`config.mk`:
```
export PLATFORM = ihp-sg13g2
export DESIGN_NAME = edge_filter_detector
export DESIGN_NICKNAME = d
export VERILOG_FILES = /design/src/rtl/edge_filter_detector.sv
export SDC_FILE = /design/constraint.sdc
export NUM_CORES = 1
export LEC_CHECK = 0
export ABC_AREA = 1
export BUFFER_PORTS_ARGS = -buffer_cell sg13g2_buf_4
export CORE_AREA = 18 18 81 84
export CTS_CLUSTER_SIZE = 8
export DETAILED_ROUTE_END_ITERATION = 12
export DIE_AREA = 0 0 99 102
export PLACE_DENSITY_LB_ADDON = 0.3
export SLEW_MARGIN = 20
export SYNTH_ARGS = -nofsm -noshare
export SYNTH_HDL_FRONTEND = slang
export SYNTH_SLANG_ARGS = --single-unit
```
`constraint.sdc`:
```
create_clock -name clock -period 0.8 [get_ports clock]
set_input_delay 0.12 -clock clock [delete_from_list [all_inputs] [get_ports clock]]
set_output_delay 0.12 -clock clock [all_outputs]
set_load 0.01 [all_outputs]
```
`src/rtl/edge_filter_detector.sv`:
```
`default_nettype none
`timescale 1ns/1ps
// ============================================================================
// edge_filter_detector
// Multi-channel synchroniser, glitch filter and edge-pulse generator with an
// optional per-channel post-edge lockout window.
// Revision: 1.0
// ============================================================================
module edge_filter_detector #(
    parameter int   CHANNELS    = 1,
    parameter int   SYNC_STAGES = 2,
    parameter int   FILTER_LEN  = 3,
    parameter int   LOCKOUT     = 0,
    parameter logic RESET_LEVEL = 1'b1
) (
    input  logic                clock,
    input  logic                reset_n,
    input  logic                enable,
    input  logic [CHANNELS-1:0] signal_in,
    output logic [CHANNELS-1:0] signal_filtered,
    output logic [CHANNELS-1:0] edge_detected,
    output logic [CHANNELS-1:0] rising_edge,
    output logic [CHANNELS-1:0] falling_edge,
    output logic                edge_any
);

    localparam int c_cnt_w  = (FILTER_LEN > 1) ? $clog2(FILTER_LEN) : 1;
    localparam int c_lock_w = (LOCKOUT > 0) ? $clog2(LOCKOUT + 1) : 1;
    localparam logic [c_cnt_w-1:0] c_cnt_last = c_cnt_w'(FILTER_LEN - 1);

    generate
        for (genvar ch = 0; ch < CHANNELS; ch++) begin : g_chan
            logic [SYNC_STAGES-1:0] r_sync;
            logic [c_cnt_w-1:0]     r_cnt;
            logic                   r_filt;
            logic                   r_det;
            logic                   r_rise;
            logic                   r_fall;
            logic                   w_sync_out;
            logic                   w_event;
            logic                   w_locked;
            logic                   w_emit;

            assign w_sync_out = r_sync[SYNC_STAGES-1];
            // A new level is accepted on the cycle its count reaches the end.
            assign w_event    = enable && (w_sync_out != r_filt) && (r_cnt == c_cnt_last);
            assign w_emit     = w_event && !w_locked;

            always_ff @(posedge clock or negedge reset_n) begin
                if (!reset_n) begin
                    r_sync <= {SYNC_STAGES{RESET_LEVEL}};
                end else begin
                    r_sync <= {r_sync[SYNC_STAGES-2:0], signal_in[ch]};
                end
            end

            always_ff @(posedge clock or negedge reset_n) begin
                if (!reset_n) begin
                    r_filt <= RESET_LEVEL;
                    r_cnt  <= '0;
                end else if (!enable) begin
                    // Track the line directly so re-enabling starts from the current level.
                    r_filt <= w_sync_out;
                    r_cnt  <= '0;
                end else if (w_sync_out == r_filt) begin
                    r_cnt  <= '0;
                end else if (r_cnt == c_cnt_last) begin
                    r_filt <= w_sync_out;
                    r_cnt  <= '0;
                end else begin
                    r_cnt  <= r_cnt + 1'b1;
                end
            end

            if (LOCKOUT > 0) begin : g_lock
                localparam logic [c_lock_w-1:0] c_lock_load = c_lock_w'(LOCKOUT);
                logic [c_lock_w-1:0] r_lock;

                assign w_locked = (r_lock != '0);

                // Suppressed events neither pulse nor reload the window.
                always_ff @(posedge clock or negedge reset_n) begin
                    if (!reset_n) begin
                        r_lock <= '0;
                    end else if (!enable) begin
                        r_lock <= '0;
                    end else if (w_emit) begin
                        r_lock <= c_lock_load;
                    end else if (r_lock != '0) begin
                        r_lock <= r_lock - 1'b1;
                    end
                end
            end else begin : g_no_lock
                assign w_locked = 1'b0;
            end

            always_ff @(posedge clock or negedge reset_n) begin
                if (!reset_n) begin
                    r_det  <= 1'b0;
                    r_rise <= 1'b0;
                    r_fall <= 1'b0;
                end else begin
                    r_det  <= w_emit;
                    r_rise <= w_emit && w_sync_out;
                    r_fall <= w_emit && !w_sync_out;
                end
            end

            assign signal_filtered[ch] = r_filt;
            assign edge_detected[ch]   = r_det;
            assign rising_edge[ch]     = r_rise;
            assign falling_edge[ch]    = r_fall;
        end
    endgenerate

    assign edge_any = |edge_detected;

endmodule
`default_nettype wire

```
==> out/qor.csv <==
metric,value,unit
numCtsBuffers,3,
cts.repair.resized,0,
diodes,0,
fanout_violations,0,
setup_viol,0,
final_cell_mix,"8 x dfrbpq_1, 8 x buf_4, 5 x nand2_1, 4 x inv_1",
dp_hpwl,636,um
outcome,"finished, final reports clean",
crit_arrival,0.54,ns
start_util,14.39,%
cts-root-buf,buf_2,
hp-start,signal_in,
track_usage,1.304,%
leakagePower,209.1,nW
fin_util,17.78,%
synth_fp_nets,32,
clk_pin_slew,0.05,ns
comb_power_share,6.8,%
cts.path.max_buffers,2,
htreeDepth,1,
worstPathMaxFanout,4,
fp.dieH,102,um
area_growth,23.58,%
yosys_warnings,1,
cp-start-kind,flip-flop,
max-slew-margin-rel,95.12,%
drv_slew,0,
place_inst,35,
min_path_cells,2,
synth_cell_type_count,10,
power_density,1085,nW/um2
clkPwrFrac,19.6,%
die_w,99,um
drtIter0Drc,14,
grt_pass1_wl,1260,um
holdPathEnd,g_chan[0].r_sync[0],
drc,0,
worst_r2r_startpoint,signal_filtered,
total_power,773.3,uW
final.setup.worst_slack,0.1384,ns
layout-drive-gt1-share,42.11,%
drt_pass1_iterations,2,
p_int,658.1,uW
skew,0.003481,ns
gp_congestion,0.4573,
rr_worst_depth,2,
regToRegSetupSlack,0.22,ns
ys_seq_area_share,67.92,%
cap_viol_max_count,0,
grt_overflow_total,0,
period_minus_slack,0.6616,ns
antenna_left,0,
core_region_area,4010,um2
finalNonFillerCells,38,
dieArea,10100,um2
vias_per_cell,5.158,
taps,0,
hold_viol_final,0,
wl_per_cell,21.21,um
rows,17,
pwr-share-seq,73.6,%
peakVddDrop,4656,uV
netlist_instances,28,
grt_max_degree,9,
switching_power,115.0,uW
fin_setup_tns,0,ns
rsz0062_at_grt,false,
ios,9,
swShare,14.87,%
min_period_over_period,82.70,%
cts_setup_buffers,0,
synth-seq-cells,8,
io_buffers,8,
fmax,1.511,GHz
path_class,reg2out,
antenna_found_initial,0,
hp-class,in2reg,
clock_latency,0.15,ns
synth_area,577.0,um2
dp_slack,0.2090,ns
syn_area_per_cell,20.61,um2
required,0.68,ns
wirelength,806,um
worst_pin_slew,0.1223,ns
cts_sinks,8,
grt_pass1_vias,211,
rr_endpoint,g_chan[0].r_cnt[1],
postCtsHoldBufs,0,
cts_tree,built,
endpoint_kind,output pin,
vias,196,
fin_nets,44,
[power groups by stage]
| stage | Sequential (mW) | Clock, mW | Combinational (mW) |
|---|---|---|---|
| floorplan | 0.574 | 0 | 0.0272 |
| global placement | 0.576 | 0 | 0.0543 |
| detailed placement | 0.576 | 0 | 0.0542 |
| CTS | 0.569 | 0.161 | 0.0538 |
| global route | 0.571 | 0.170 | 0.0591 |
| finish | 0.569 | 0.152 | 0.0524 |
[logic make-up (layout without fill, tap and decap cells)]
group	count (synthesis)	after routing	synth area share, %
buffers and inverters	7	17	7.547
and+or+nand+nor	12	12	22.01
xor gates and xnor gates	1	1	2.516
DFF	8	8	67.92
[registers in the layout, indices dropped and copies added (netlist names)]
register,cells
signal_filtered,1
g_chan.r_cnt,2
falling_edge,1
g_chan.r_sync,2
rising_edge,1
edge_any,1
[final cells by class]
cell class,instances,area (um2)
fill,287,3297
sequential,8,391.9
clock buffer,3,27.22
inverter,6,36.29
multi-input combinational,13,141.5
timing repair buffer,8,116.1
[worst max-delay path by stage]
stage	startpoint	endpoint	slack, ns	depth (start not counted)
finish	signal_filtered	signal_filtered	0.14	2
CTS	signal_filtered	signal_filtered	0.12	2
detailed placement	signal_filtered	g_chan[0].r_cnt[0]	0.21	2
global placement	signal_filtered	g_chan[0].r_cnt[1]	0.21	2
global route	signal_filtered	signal_filtered	0.08	2
floorplan	signal_filtered	rising_edge	0.26	2
[per-stage QoR]
stage	hold WS [ns]	area, um2
after floorplan	0.1708	577.0
after global placement	0.1858	685.8
after detailed placement	0.1863	685.8
after CTS	0.07563	713.1
after global routing	0.06976	713.1
final	0.08337	713.1
[synthesized netlist by cell type]
cell type,count,area (um2)
xnor2_1,1,14.52
buf_1,1,7.258
nand3_1,1,9.072
nor4_2,2,43.55
nand2_2,1,10.89
inv_2,2,14.52
nor3_1,3,27.22
inv_1,4,21.77
nand2_1,5,36.29
dfrbpq_1,8,391.9
[critical path, cell delays in order (launching register included)]
cell and delay (ns):
dfrbpq_1 0.22, inv_1 0.07, buf_4 0.10
[routing by layer]
metal	routed length, um	global-route usage (%)	up-vias	part of all wire (%)
Metal4	3	0	0	0.37
Metal5	0	0	-	0
Metal2	332	2.257	81	41
Metal1	-	-	113	-
Metal3	470	2.861	2	58
No activity file was read; power rests on OpenSTA's default activity.
